--- config.mk ---
export PLATFORM = asap7
export DESIGN_NAME = hex_display_driver
export DESIGN_NICKNAME = d
export VERILOG_FILES = /design/src/rtl/hex_display_driver.sv
export SDC_FILE = /design/constraint.sdc
export NUM_CORES = 1
export LEC_CHECK = 0
export BUFFER_PORTS_ARGS = -buffer_cell BUFx2_ASAP7_75t_R
export CORE_ASPECT_RATIO = 1.25
export CORE_MARGIN = 2
export CORE_UTILIZATION = 40
export CORNER = WC
export CTS_BUF_LIST = BUFx8_ASAP7_75t_R
export DETAILED_ROUTE_END_ITERATION = 12
export PLACE_DENSITY = 0.62
export SYNTH_ARGS = -nofsm -noshare
export SYNTH_HDL_FRONTEND = slang
export SYNTH_SLANG_ARGS = --single-unit
--- constraint.sdc ---
# times in ps, capacitances in fF
create_clock -name CLOCK_50 -period 550 [get_ports CLOCK_50]
set_clock_uncertainty 5 [all_clocks]
set_input_delay 110 -clock CLOCK_50 [delete_from_list [all_inputs] [get_ports CLOCK_50]]
set_output_delay 110 -clock CLOCK_50 [all_outputs]
set_load 0.5 [all_outputs]
--- src/rtl/hex_display_driver.sv ---
// Multi-digit registered hex -> 7-segment driver. It converts one digit per cycle into a shadow
// image, commits the image atomically, and adds leading-zero blanking, "Err" and blink.
// Optional macro HEX_DISPLAY_SIGNED_EN: VALUE is two's complement and shown with a minus glyph.
module hex_display_driver #(
  parameter int DIGITS    = 4,
  parameter int BLINK_DIV = 25_000_000,
  parameter int LZ_BLANK  = 1
) (
  input  logic                  CLOCK_50,
  input  logic                  RESET,
  input  logic                  LOAD,
  input  logic [4*DIGITS-1:0]   VALUE,
  input  logic                  ERROR,
  input  logic                  BLINK,
  output logic                  READY,
  output logic                  DONE,
  output logic [7*DIGITS-1:0]   HEX
);

  localparam int W     = 4 * DIGITS;
  localparam int IDX_W = $clog2(DIGITS);
  localparam int CNT_W = $clog2(BLINK_DIV + 1);

  localparam logic [6:0] G_E     = 7'h06;
  localparam logic [6:0] G_R     = 7'h2F;
  localparam logic [6:0] G_MINUS = 7'h3F;
  localparam logic [6:0] G_OFF   = 7'h7F;

  if (DIGITS < 3) begin : g_bad_digits
    $error("hex_display_driver: DIGITS must be >= 3");
  end
  if (BLINK_DIV < 1) begin : g_bad_blink
    $error("hex_display_driver: BLINK_DIV must be >= 1");
  end

  typedef enum logic {IDLE, CONV} state_t;

  state_t             state_reg, state_next;
  logic [IDX_W-1:0]   idx_reg, idx_next;
  logic [W-1:0]       val_reg, val_next;
  logic               err_reg, err_next;
  logic               seen_reg, seen_next;
  logic               done_reg;
  logic               commit;
  logic               capture;
  logic [6:0]         glyph;
  logic [6:0]         shadow_reg [DIGITS];
  logic [6:0]         disp_reg [DIGITS];
  logic [CNT_W-1:0]   cnt_reg;
  logic               phase_on_reg;

  logic [W-1:0]       cap_value;
  logic               cap_err;
  logic               neg_reg;

  function automatic logic [6:0] hex_glyph(input logic [3:0] n);
    case (n)
      4'h0: hex_glyph = 7'h40;
      4'h1: hex_glyph = 7'h79;
      4'h2: hex_glyph = 7'h24;
      4'h3: hex_glyph = 7'h30;
      4'h4: hex_glyph = 7'h19;
      4'h5: hex_glyph = 7'h12;
      4'h6: hex_glyph = 7'h02;
      4'h7: hex_glyph = 7'h78;
      4'h8: hex_glyph = 7'h00;
      4'h9: hex_glyph = 7'h18;
      4'hA: hex_glyph = 7'h08;
      4'hB: hex_glyph = 7'h03;
      4'hC: hex_glyph = 7'h46;
      4'hD: hex_glyph = 7'h21;
      4'hE: hex_glyph = 7'h06;
      default: hex_glyph = 7'h0E;
    endcase
  endfunction

  assign capture = (state_reg == IDLE) && LOAD;

`ifdef HEX_DISPLAY_SIGNED_EN
  // A negative value needs an empty top digit to hold the minus, otherwise it cannot be shown.
  logic cap_neg;
  assign cap_neg   = VALUE[W-1];
  assign cap_value = cap_neg ? (~VALUE + 1'b1) : VALUE;
  assign cap_err   = ERROR | (cap_neg & (cap_value[W-1 -: 4] != 4'd0));

  always_ff @(posedge CLOCK_50) begin
    if (RESET)
      neg_reg <= 1'b0;
    else if (capture)
      neg_reg <= cap_neg;
  end
`else
  assign cap_value = VALUE;
  assign cap_err   = ERROR;
  assign neg_reg   = 1'b0;
`endif

  // Glyph for the digit being converted this cycle.
  logic [3:0]       nib, nib_lo;
  logic [IDX_W-1:0] idx_lo;
  logic             lead_zero, lo_shown;

  always_comb begin
    idx_lo    = idx_reg - 1'b1;
    nib       = val_reg[{idx_reg, 2'b00} +: 4];
    nib_lo    = (idx_reg != '0) ? val_reg[{idx_lo, 2'b00} +: 4] : 4'd0;
    lead_zero = (LZ_BLANK != 0) && !seen_reg && (nib == 4'd0) && (idx_reg != '0);
    lo_shown  = (idx_reg == IDX_W'(1)) || (nib_lo != 4'd0);
    glyph     = hex_glyph(nib);
    if (err_reg) begin
      if (idx_reg == IDX_W'(2))
        glyph = G_E;
      else if (idx_reg < IDX_W'(2))
        glyph = G_R;
      else
        glyph = G_OFF;
    end else if (neg_reg && (LZ_BLANK == 0) && (idx_reg == IDX_W'(DIGITS - 1))) begin
      glyph = G_MINUS;
    end else if (lead_zero) begin
      glyph = (neg_reg && lo_shown) ? G_MINUS : G_OFF;
    end
  end

  always_comb begin
    state_next = state_reg;
    idx_next   = idx_reg;
    val_next   = val_reg;
    err_next   = err_reg;
    seen_next  = seen_reg;
    commit     = 1'b0;
    case (state_reg)
      IDLE: begin
        if (LOAD) begin
          state_next = CONV;
          idx_next   = IDX_W'(DIGITS - 1);
          val_next   = cap_value;
          err_next   = cap_err;
          seen_next  = 1'b0;
        end
      end
      CONV: begin
        seen_next = seen_reg | (nib != 4'd0);
        idx_next  = idx_reg - 1'b1;
        if (idx_reg == '0) begin
          commit     = 1'b1;
          state_next = IDLE;
        end
      end
      default: state_next = IDLE;
    endcase
  end

  always_ff @(posedge CLOCK_50) begin
    if (RESET) begin
      state_reg <= IDLE;
      idx_reg   <= '0;
      val_reg   <= '0;
      err_reg   <= 1'b0;
      seen_reg  <= 1'b0;
      done_reg  <= 1'b0;
    end else begin
      state_reg <= state_next;
      idx_reg   <= idx_next;
      val_reg   <= val_next;
      err_reg   <= err_next;
      seen_reg  <= seen_next;
      done_reg  <= commit;
    end
  end

  // Blink timebase runs free, independent of the conversion FSM.
  always_ff @(posedge CLOCK_50) begin
    if (RESET) begin
      cnt_reg      <= '0;
      phase_on_reg <= 1'b1;
    end else if (cnt_reg == CNT_W'(BLINK_DIV - 1)) begin
      cnt_reg      <= '0;
      phase_on_reg <= ~phase_on_reg;
    end else begin
      cnt_reg <= cnt_reg + 1'b1;
    end
  end

  // Digit 0 is committed straight from the glyph path, since it is written in the commit cycle.
  for (genvar gi = 0; gi < DIGITS; gi++) begin : g_digit
    always_ff @(posedge CLOCK_50) begin
      if ((state_reg == CONV) && (idx_reg == IDX_W'(gi)))
        shadow_reg[gi] <= glyph;
    end

    always_ff @(posedge CLOCK_50) begin
      if (RESET)
        disp_reg[gi] <= G_OFF;
      else if (commit)
        disp_reg[gi] <= (gi == 0) ? glyph : shadow_reg[gi];
    end

    assign HEX[7*gi +: 7] = (BLINK && !phase_on_reg) ? G_OFF : disp_reg[gi];
  end

  assign READY = (state_reg == IDLE);
  assign DONE  = done_reg;

endmodule

==> results.py, run 1 <==
metrics = {
    "timing": {
        "rsz0062_at_grt": "false",
        "hold_viol_final": 0,
        "finalWorstSetupSlack_ps": 34.0,
        "final.period_utilization_pct": 93.8,
        "worstMarginPinSlew_ps": 176,
        "relSlewSlack_pct": 45.0,
        "drv_slew": 0,
        "final-setup-viol-count": 0,
        "max_freq_mhz": 1940,
        "finalCriticalPeriod_ps": 516,
        "setup_tns_ps": 0,
    },
    "pwr": {
        "power_density_nw_per_um2": 6090,
        "p_int_w": 0.000313,
        "max-vdd-ir-drop_mv": 1.48,
        "clockPowerShare_pct": 25.5,
        "power_switching_w": 0.000124,
        "combinationalPowerShare_pct": 21.6,
        "switching_share_pct": 28.2,
        "p_leak_nw": 809,
        "power_w": 0.000438,
        "seq_power_share_pct": 52.9,
    },
    "logic_synthesis": {
        "synth_top_area_share_pct": 43.3,
        "synth_area_leader_cell": "DFFHQNx1",
        "syn_area_um2": 65.3,
        "seq_area_frac_synth_pct": 43.3,
        "yosys-top-cells-area": "DFFHQNx1 43%, NAND2x1 10%, AOI22x1 6.9%",
        "netlist_top_cells_count": "97 x DFFHQNx1, 76 x NAND2x1, 41 x BUFx2",
        "syn_avg_cell_area_um2": 0.143,
        "synth_cell_types": 35,
        "synth_cells": 458,
        "yosysMostFrequentCell": "DFFHQNx1",
        "ys_warn_count": 1,
        "synthArstFlopShare_pct": 0,
        "ys_ff_latch": 97,
        "syn_nets": 479,
        "synth_flop_cell": "DFFHQNx1",
    },
    "clock_tree": {
        "h-tree-depth": 3,
        "cts_sinks": 97,
        "cts.path.max_buffers": 2,
        "cts_inserted_buffers": 9,
        "cts_root_buf": "BUFx8",
        "clk_latency_ps": 78,
        "ctsHoldBuffers": 0,
        "cts_tree": "done",
        "cts_setup_buffers": 0,
        "ctsResizeCount": 0,
        "path_clk_slew_ps": 27,
    },
    "floorplanning": {
        "fp.dieW_um": 15.4,
        "fp.dieH_um": 18.3,
        "ios": 51,
        "start_util_pct": 41.0,
        "dieArea_um2": 282,
        "num_rows": 52,
        "core_um2": 159,
    },
    "layout": {
        "area_growth_pct": 10.1,
        "register_area_um2": 28.3,
        "largest_reg_flops": 28,
        "drive_gt1_share_pct": 35.8,
        "multi_input_area_um2": 32.9,
        "fillCellCount": 819,
        "fin_nets": 507,
        "diodes": 0,
    },
    "setup_path": {
        "rrSetupSlack_ps": 34,
        "crit_type": "reg -> reg",
        "cp-end-kind": "flop",
        "rr_startpoint": "cnt_reg[2]",
        "cp-start-kind": "flop",
        "arrival_ps": 572,
        "critical_path_required_ps": 606,
        "r2r-end": "cnt_reg[21]",
        "reg2regPathDepth": 6,
        "critPathMaxFanout": 7,
    },
    "drt": {
        "route.m4.wl_um": 78,
        "drt_first_pass_iters": 4,
        "ant_nets": 0,
        "wl_m3_um": 536,
        "avgRoutedWirePerCell_um": 1.88,
        "via_count": 3965,
        "wirelength_um": 1120,
        "viasPerCell": 6.66,
        "drt-m2-wl_um": 471,
        "remaining_drc_errors": 0,
        "drt_iter0_drc": 99,
    },
    "grt": {
        "grt_max_degree": 35,
        "grt_usage_pct": 4.88,
        "grt_pass1_vias": 3810,
        "grt_pass1_wl_um": 1830,
        "grt-ovfl-total": 0,
    },
    "placed_design": {
        "post-place-ws_ps": 32.4,
        "io_buffers": 50,
        "gp_congestion": 0.547,
        "dpl.hpwl_um": 862,
    },
    "worst_hold_path": {
        "whs_endpoint": "seen_reg",
        "worstHoldPathCells": 2,
        "worstHoldPathType": "in -> reg",
        "hold_path_startpoint": "RESET",
    },
    "run_status": {
        "outcome": "completed",
    },
    "job": {
        "drv_cap": 0,
    },
}
-- cell usage in the layout (no fill, tap or decap), types with 6 or more instances in the layout --
master	instances
OA211x2	28
AO211x2	7
OR4x1	7
OAI21x1	8
AND2x2	26
OR3x1	20
INVx1	16
AND3x1	22
AOI22x1	31
BUFx8	11
DFFHQNx1	97
OR2x2	7
NOR2x1	6
OA21x2	10
NAND2x1	76
AOI21x1	10
BUFx2	57
-- power by group through the flow --
stage | sequential [W] | clock (W) | combinational (W)
3_5_place_dp | 0.000238 | 0 | 0.0000954
2_1_floorplan | 0.000234 | 0 | 0.0000854
5_1_grt | 0.000233 | 0.000117 | 0.000100
6_report | 0.000231 | 0.000112 | 0.0000947
3_3_place_gp | 0.000238 | 0 | 0.0000946
4_1_cts | 0.000232 | 0.000113 | 0.0000956
-- per-stage QoR --
step           utilization, %  instance area, um^2  instances  hold WS [ps]
2_1_floorplan               -                 65.3        458          72.7
6_report                 45.2                 71.9        595          54.2
4_1_cts                  45.2                 71.9        595          52.7
3_5_place_dp             43.7                 69.6        579          75.8
5_1_grt                  45.2                 71.9        595          54.1
3_3_place_gp             43.7                 69.6        579          75.3
-- logic make-up (layout without fill, tap and decap cells) --
kind of cell	Yosys count	count (layout)	synth area share, %
flip-flops	97	97	43.3
adder cells (fa/ha/maj)	1	1	0.201
XOR/XNOR	6	6	1.50
buffers and inverters	61	94	6.27
AO/OA/AOI/OAI	111	111	23.4
AND/OR/NAND/NOR	182	182	25.4
-- layout make-up --
| type | count | share of cell area, % |
|---|---|---|
| multi-input cells | 300 | 45.8 |
| flip-flops and latches | 97 | 39.3 |
| repair buffers | 62 | 6.47 |
| well taps | 104 | 4.22 |
| clock buffers | 11 | 2.68 |
| inverters | 16 | 0.994 |
| clock inverters | 5 | 0.507 |
-- how the worst max path moves through the flow --
stage               start           to  slack, ps  depth (start not counted)
5_1_grt        cnt_reg[2]  cnt_reg[21]         21                          6
6_report       cnt_reg[2]  cnt_reg[21]         34                          6
2_1_floorplan  cnt_reg[0]  cnt_reg[21]         45                          6
3_5_place_dp   cnt_reg[2]  cnt_reg[21]         32                          6
3_3_place_gp   cnt_reg[2]  cnt_reg[21]         41                          6
4_1_cts        cnt_reg[2]  cnt_reg[21]         34                          6
-- worst max-delay path, stage by stage (launching register included) --
cell and delay (ps):
DFFHQNx1 95, OR5x2 99, OR3x2 71, OR4x2 89, OR3x1 58, XOR2x2 53, AND2x2 28
-- per-layer routing --
metal / global-route usage, % / part of all wire (%)
M6: 0 / 0
M2: 10.7 / 42
M7: 0 / 0
M5: 2.09 / 3.0
M3: 9.18 / 48
M4: 1.94 / 7.0
(Power assumes the default switching activity.)
==> inputs of run 2 (changes only) <==
MAX_ROUTING_LAYER = M5   (was not set)
==> run 2 against run 1 <==
Clock power barely moved. Non-clock buffer count did not move. Final cell count did not move. Clock-buffer cell count fell by 1. Cell area barely moved. Critical endpoint unchanged. Wire length fell by 0.54%. Core utilization barely moved. Register-to-register slack barely moved. Sequential power barely moved. Via count fell by 1.3%.
==> results.py, run 2 (synthesis gave the netlist of run 1 again) <==
metrics = {
    "run_status": {
        "outcome": "completed",
    },
    "grt": {
        "grt_pass1_wl_um": 1830,
        "grt_max_degree": 35,
        "grt_usage_pct": 6.35,
        "grt_pass1_vias": 3682,
        "grt-ovfl-total": 0,
    },
    "setup_path": {
        "cpPeakStageDelay_ps": 99,
        "rrSetupSlack_ps": 34,
        "endpoint": "cnt_reg[21]",
        "critPathMaxFanout": 7,
        "worstPathBufferInverterCount": 0,
        "worstPathCellList": "OR5x2 -> OR3x2 -> OR4x2 -> OR3x1 -> XOR2x2 -> AND2x2",
        "cp-end-kind": "flop",
        "cp_slowest_cell": "OR5x2",
        "arrival_ps": 572,
        "cp_top_family": "simple AND/OR/NAND/NOR gates",
        "cp-start-kind": "flop",
        "crit_start": "cnt_reg[2]",
        "critical_path_required_ps": 606,
        "r2r-end": "cnt_reg[21]",
        "rr_startpoint": "cnt_reg[2]",
        "crit_cells": 6,
        "crit_type": "reg -> reg",
        "reg2regPathDepth": 6,
    },
    "floorplanning": {
        "dieArea_um2": 282,
        "fp.dieW_um": 15.4,
        "ios": 51,
        "start_util_pct": 41.0,
        "core_um2": 159,
        "num_rows": 52,
        "fp.dieH_um": 18.3,
    },
    "pwr": {
        "p_leak_nw": 808,
        "power_density_nw_per_um2": 6080,
        "power_w": 0.000437,
        "max-vdd-ir-drop_mv": 1.55,
    },
    "timing": {
        "worstMarginPinSlew_ps": 183,
        "max_freq_mhz": 1940,
        "rsz0062_at_grt": "false",
        "hold_viol_final": 0,
        "final.period_utilization_pct": 93.8,
        "relSlewSlack_pct": 42.7,
        "drv_slew": 0,
        "finalCriticalPeriod_ps": 516,
        "setup_tns_ps": 0,
        "final-setup-viol-count": 0,
    },
    "job": {
        "drv_cap": 0,
    },
    "drt": {
        "avgRoutedWirePerCell_um": 1.87,
        "viasPerCell": 6.58,
        "drt_iter0_drc": 96,
        "drt_first_pass_iters": 4,
        "drt-m2-wl_um": 468,
        "wl_m3_um": 527,
        "ant_nets": 0,
        "wirelength_um": 1110,
        "remaining_drc_errors": 0,
        "route.m4.wl_um": 85,
        "via_count": 3913,
    },
    "layout": {
        "largest_reg_flops": 28,
        "area_growth_pct": 10.0,
        "final_common_cell": "DFFHQNx1",
        "diodes": 0,
        "most-common-layout-cells": "97 x DFFHQNx1, 76 x NAND2x1, 57 x BUFx2",
        "final_area_um2": 71.9,
        "fin_nets": 507,
        "fin_cells": 595,
        "drive_gt1_share_pct": 36.0,
    },
    "placed_design": {
        "gp_congestion": 0.608,
        "place_area_um2": 69.6,
        "dp_cells": 579,
        "io_buffers": 50,
        "dpl.hpwl_um": 855,
    },
    "worst_hold_path": {
        "worstHoldPathType": "in -> reg",
    },
    "clock_tree": {
        "cts_inserted_buffers": 9,
        "cts_tree": "done",
        "ctsHoldBuffers": 0,
        "clk_latency_ps": 79,
        "ctsResizeCount": 0,
        "cts_setup_buffers": 0,
        "h-tree-depth": 3,
        "path_clk_slew_ps": 28,
        "cts_sinks": 97,
        "cts_root_buf": "BUFx8",
        "cts.path.max_buffers": 2,
    },
}
run 2: cell count changes in the layout (fill, tap and decap cells not counted), sizes merged:
cell,before,now
BUF,73,72
INV,21,22
run 2: worst min path at each step:
stage	from	endpoint	slack [ps]	cells past startpoint
floorplan	shadow_reg[1][0]	disp_reg[1][0]	73	1
global placement	disp_reg[3][6]	disp_reg[3][6]	75	1
detailed placement	disp_reg[3][0]	disp_reg[3][0]	76	1
CTS	RESET	seen_reg	53	2
global route	RESET	seen_reg	53	2
finish	RESET	seen_reg	54	2
run 2: report_power, final:
group	internal, W	total (W)	leakage [nW]	switching, W
logic	0.0000482	0.0000947	478	0.0000460
registers	0.000209	0.000231	289	0.0000219
clock network	0.0000526	0.000111	41.1	0.0000583
run 2: metrics by stage:
step / utilization (%) / setup slack (ps) / hold WS, ps
finish: 45.1 / 34.2 / 54.1
global route: 45.1 / 25.3 / 52.6
CTS: 45.1 / 36.1 / 52.9
detailed placement: 43.7 / 34.9 / 75.8
global placement: 43.7 / 40.9 / 75.3
floorplan: - / 45.4 / 72.7
run 2: layer usage:
| layer | GRT usage [%] | vias up | part of all wire [%] |
|---|---|---|---|
| M7 | - | - | 0 |
| M6 | - | 0 | 0 |
| M5 | 1.96 | 0 | 3.0 |
| M4 | 2.04 | 36 | 7.6 |
| M3 | 9.01 | 132 | 47 |
| M2 | 10.9 | 2099 | 42 |
| M1 | - | 1646 | - |
run 2: layout make-up:
| type | instances | area [um^2] |
|---|---|---|
| fill | 800 | 87.3 |
| multi-input combinational | 300 | 32.9 |
| sequential | 97 | 28.3 |
| timing repair buffer | 62 | 4.65 |
| tap | 104 | 3.03 |
| clock buffer | 10 | 1.75 |
| inverter | 16 | 0.714 |
| clock inverter | 6 | 0.510 |
==> inputs of run 3 (changes only) <==
ABC_AREA = 1   (was not set)
CORE_MARGIN = 2.5   (was 2)
PLACE_DENSITY = 0.61   (was 0.62)
==> run 3 against run 2 <==
Global-route usage fell by 0.34 points. Cell area rose by 8.0%. Synthesized cell count rose by 22%. Fmax barely moved. Final cell count rose by 18%. Clock power barely moved. Non-clock buffer count fell by 1. Worst hold slack improved by 13 ps. Critical path type unchanged. Critical endpoint is now disp_reg[0][3].
==> results.py, run 3 <==
metrics = {
    "logic_synthesis": {
        "syn_area_um2": 70.8,
        "syn_avg_cell_area_um2": 0.126,
        "synth_area_leader_cell": "DFFHQNx1",
        "synthArstFlopShare_pct": 0,
        "syn_nets": 581,
        "synth_xor_area_share_pct": 1.59,
        "synthAdderAreaFrac_pct": 0,
        "synth-simple-area-share_pct": 25.4,
        "ys_warn_count": 1,
        "yosys-top-cells-area": "DFFHQNx1 40%, NAND2x1 7.3%, AOI21x1 6.9%",
        "synth_flop_cell": "DFFHQNx1",
        "yosysMostFrequentCell": "DFFHQNx1",
        "seq_area_frac_synth_pct": 39.9,
        "netlist_top_cells_count": "97 x DFFHQNx1, 74 x INVx1, 59 x NAND2x1",
        "synth_cells": 560,
        "synth_comb_area_leader": "simple AND/OR/NAND/NOR gates",
        "ys_ff_latch": 97,
        "synth_top_area_share_pct": 39.9,
        "synth-compound-area-share_pct": 23.0,
        "synth_cell_types": 30,
    },
    "layout": {
        "drive_gt1_share_pct": 26.6,
        "register_area_um2": 28.3,
        "final_area_um2": 77.6,
        "fin_nets": 611,
        "largest_reg_flops": 28,
        "most-common-layout-cells": "97 x DFFHQNx1, 73 x INVx1, 59 x NAND2x1",
        "final_common_cell": "DFFHQNx1",
        "diodes": 0,
        "area_growth_pct": 9.57,
        "fillCellCount": 918,
        "multi_input_area_um2": 35.4,
        "fin_cells": 703,
    },
    "timing": {
        "worstMarginPinSlew_ps": 212,
        "relSlewSlack_pct": 33.6,
        "hold_viol_final": 0,
        "rsz0062_at_grt": "false",
        "finalWorstSetupSlack_ps": 34.3,
        "max_freq_mhz": 1940,
        "drv_slew": 0,
        "setup_tns_ps": 0,
        "final.period_utilization_pct": 93.8,
        "final-setup-viol-count": 0,
        "finalCriticalPeriod_ps": 516,
    },
    "setup_path": {
        "crit_top_cell": "OAI21x1",
        "critPathMaxFanout": 12,
        "cp_slowest_cell": "DFFHQNx1",
        "critical_path_required_ps": 612,
        "arrival_ps": 578,
        "worstPathCellList": "BUFx3 -> NAND2x1 -> AND2x2 -> OAI21x1 -> NOR2x2 -> NAND3x1 -> OAI21x1 -> OAI21x1 -> AOI21x1",
        "rr_startpoint": "idx_reg[0]",
        "cp-end-kind": "flop",
        "crit_start": "idx_reg[0]",
        "cp_top_family": "compound AO/OA/AOI/OAI gates",
        "cp-start-kind": "flop",
        "crit_type": "reg -> reg",
        "cpPeakStageDelay_ps": 96,
        "worstPathBufferInverterCount": 1,
    },
    "clock_tree": {
        "clk_latency_ps": 79,
        "cts_inserted_buffers": 9,
        "cts_sinks": 97,
        "cts.path.max_buffers": 2,
        "cts_root_buf": "BUFx8",
        "cts_tree": "done",
        "path_clk_slew_ps": 29,
        "h-tree-depth": 3,
    },
    "drt": {
        "remaining_drc_errors": 0,
        "wl_m3_um": 564,
        "drt_first_pass_iters": 2,
        "drt_iter0_drc": 132,
        "wirelength_um": 1230,
        "avgRoutedWirePerCell_um": 1.75,
        "drt-m2-wl_um": 527,
        "route.m4.wl_um": 95,
        "via_count": 4338,
        "viasPerCell": 6.17,
        "ant_nets": 0,
    },
    "placed_design": {
        "place_area_um2": 74.8,
        "post-place-ws_ps": 12.8,
        "io_buffers": 50,
        "dp_cells": 685,
        "dpl.hpwl_um": 954,
        "gp_congestion": 0.551,
    },
    "grt": {
        "grt_usage_pct": 6.01,
        "grt_pass1_wl_um": 2030,
        "grt_pass1_vias": 4179,
        "grt-ovfl-total": 0,
        "grt_max_degree": 35,
    },
    "floorplanning": {
        "fp.dieH_um": 19.9,
        "ios": 51,
        "num_rows": 54,
        "core_um2": 172,
        "fp.dieW_um": 16.9,
        "start_util_pct": 41.1,
        "dieArea_um2": 336,
    },
    "worst_hold_path": {
        "hold_path_startpoint": "RESET",
        "worstHoldPathType": "in -> reg",
    },
    "pwr": {
        "power_w": 0.000445,
        "max-vdd-ir-drop_mv": 1.51,
        "p_leak_nw": 880,
        "power_density_nw_per_um2": 5730,
    },
    "job": {
        "drv_cap": 0,
    },
    "run_status": {
        "outcome": "completed",
    },
}
==> run 3: power breakdown <==
| part | total [W] | switching (W) | internal, W |
|---|---|---|---|
| registers | 0.000226 | 0.0000184 | 0.000207 |
| logic | 0.000105 | 0.0000546 | 0.0000495 |
| clock network | 0.000114 | 0.0000601 | 0.0000540 |
| total | 0.000445 | 0.000133 | 0.000311 |
==> run 3: timing repair <==
action	CTS	global route
gates resized for setup	0	0
setup buffers	0	2
hold buffers	0	0
endpoints found under the setup margin	0	24
==> run 3: cells by family (layout without fill, tap and decap cells) <==
group	count (synthesis)	after routing
AO/OA/AOI/OAI	143	143
XOR/XNOR	7	7
buffers and inverters	120	155
flip-flops	97	97
AND/OR/NAND/NOR	193	193
==> run 3: layer usage <==
layer	vias to the layer above	GRT usage, %	part of all wire, %
M1	1858	-	-
M2	2335	10.3	43
M3	114	8.61	46
M4	31	1.94	7.7
M5	0	1.75	3.2
M6	0	-	0
M7	-	-	0
==> run 3: layout make-up <==
type                            count  share of cell area, %
Inverter                           78                   4.57
Multi-Input combinational cell    343                   45.7
Timing Repair Buffer               61                   5.96
Tap cell                          108                   4.06
Clock inverter                      6                   1.05
Sequential cell                    97                   36.5
Clock buffer                       10                   2.25
==> run 3: path summary, 6_finish.rpt <==
path / end / slack, ps / depth (start not counted)
setup / recovery: disp_reg[0][3] / 34 / 9
hold / removal: phase_on_reg / 67 / 3
setup reg to reg: disp_reg[0][3] / 34 / 9
hold reg to reg: disp_reg[2][4] / 70 / 1
==> run 3: per-stage QoR <==
| stage | hold WS (ps) | utilization [%] |
|---|---|---|
| finish | 66.7 | 45.0 |
| global route | 65.0 | 45.0 |
| CTS | 63.2 | 44.9 |
| detailed placement | 71.2 | 43.4 |
| global placement | 70.5 | 43.4 |
| floorplan | 69.1 | - |
==> run 3: worst reg2reg max path: stages (launching register included) <==
cell and delay [ps]:
DFFHQNx1 96, BUFx3 64, NAND2x1 31, AND2x2 36, OAI21x1 53, NOR2x2 38
NAND3x1 36, OAI21x1 54, OAI21x1 67, AOI21x1 26
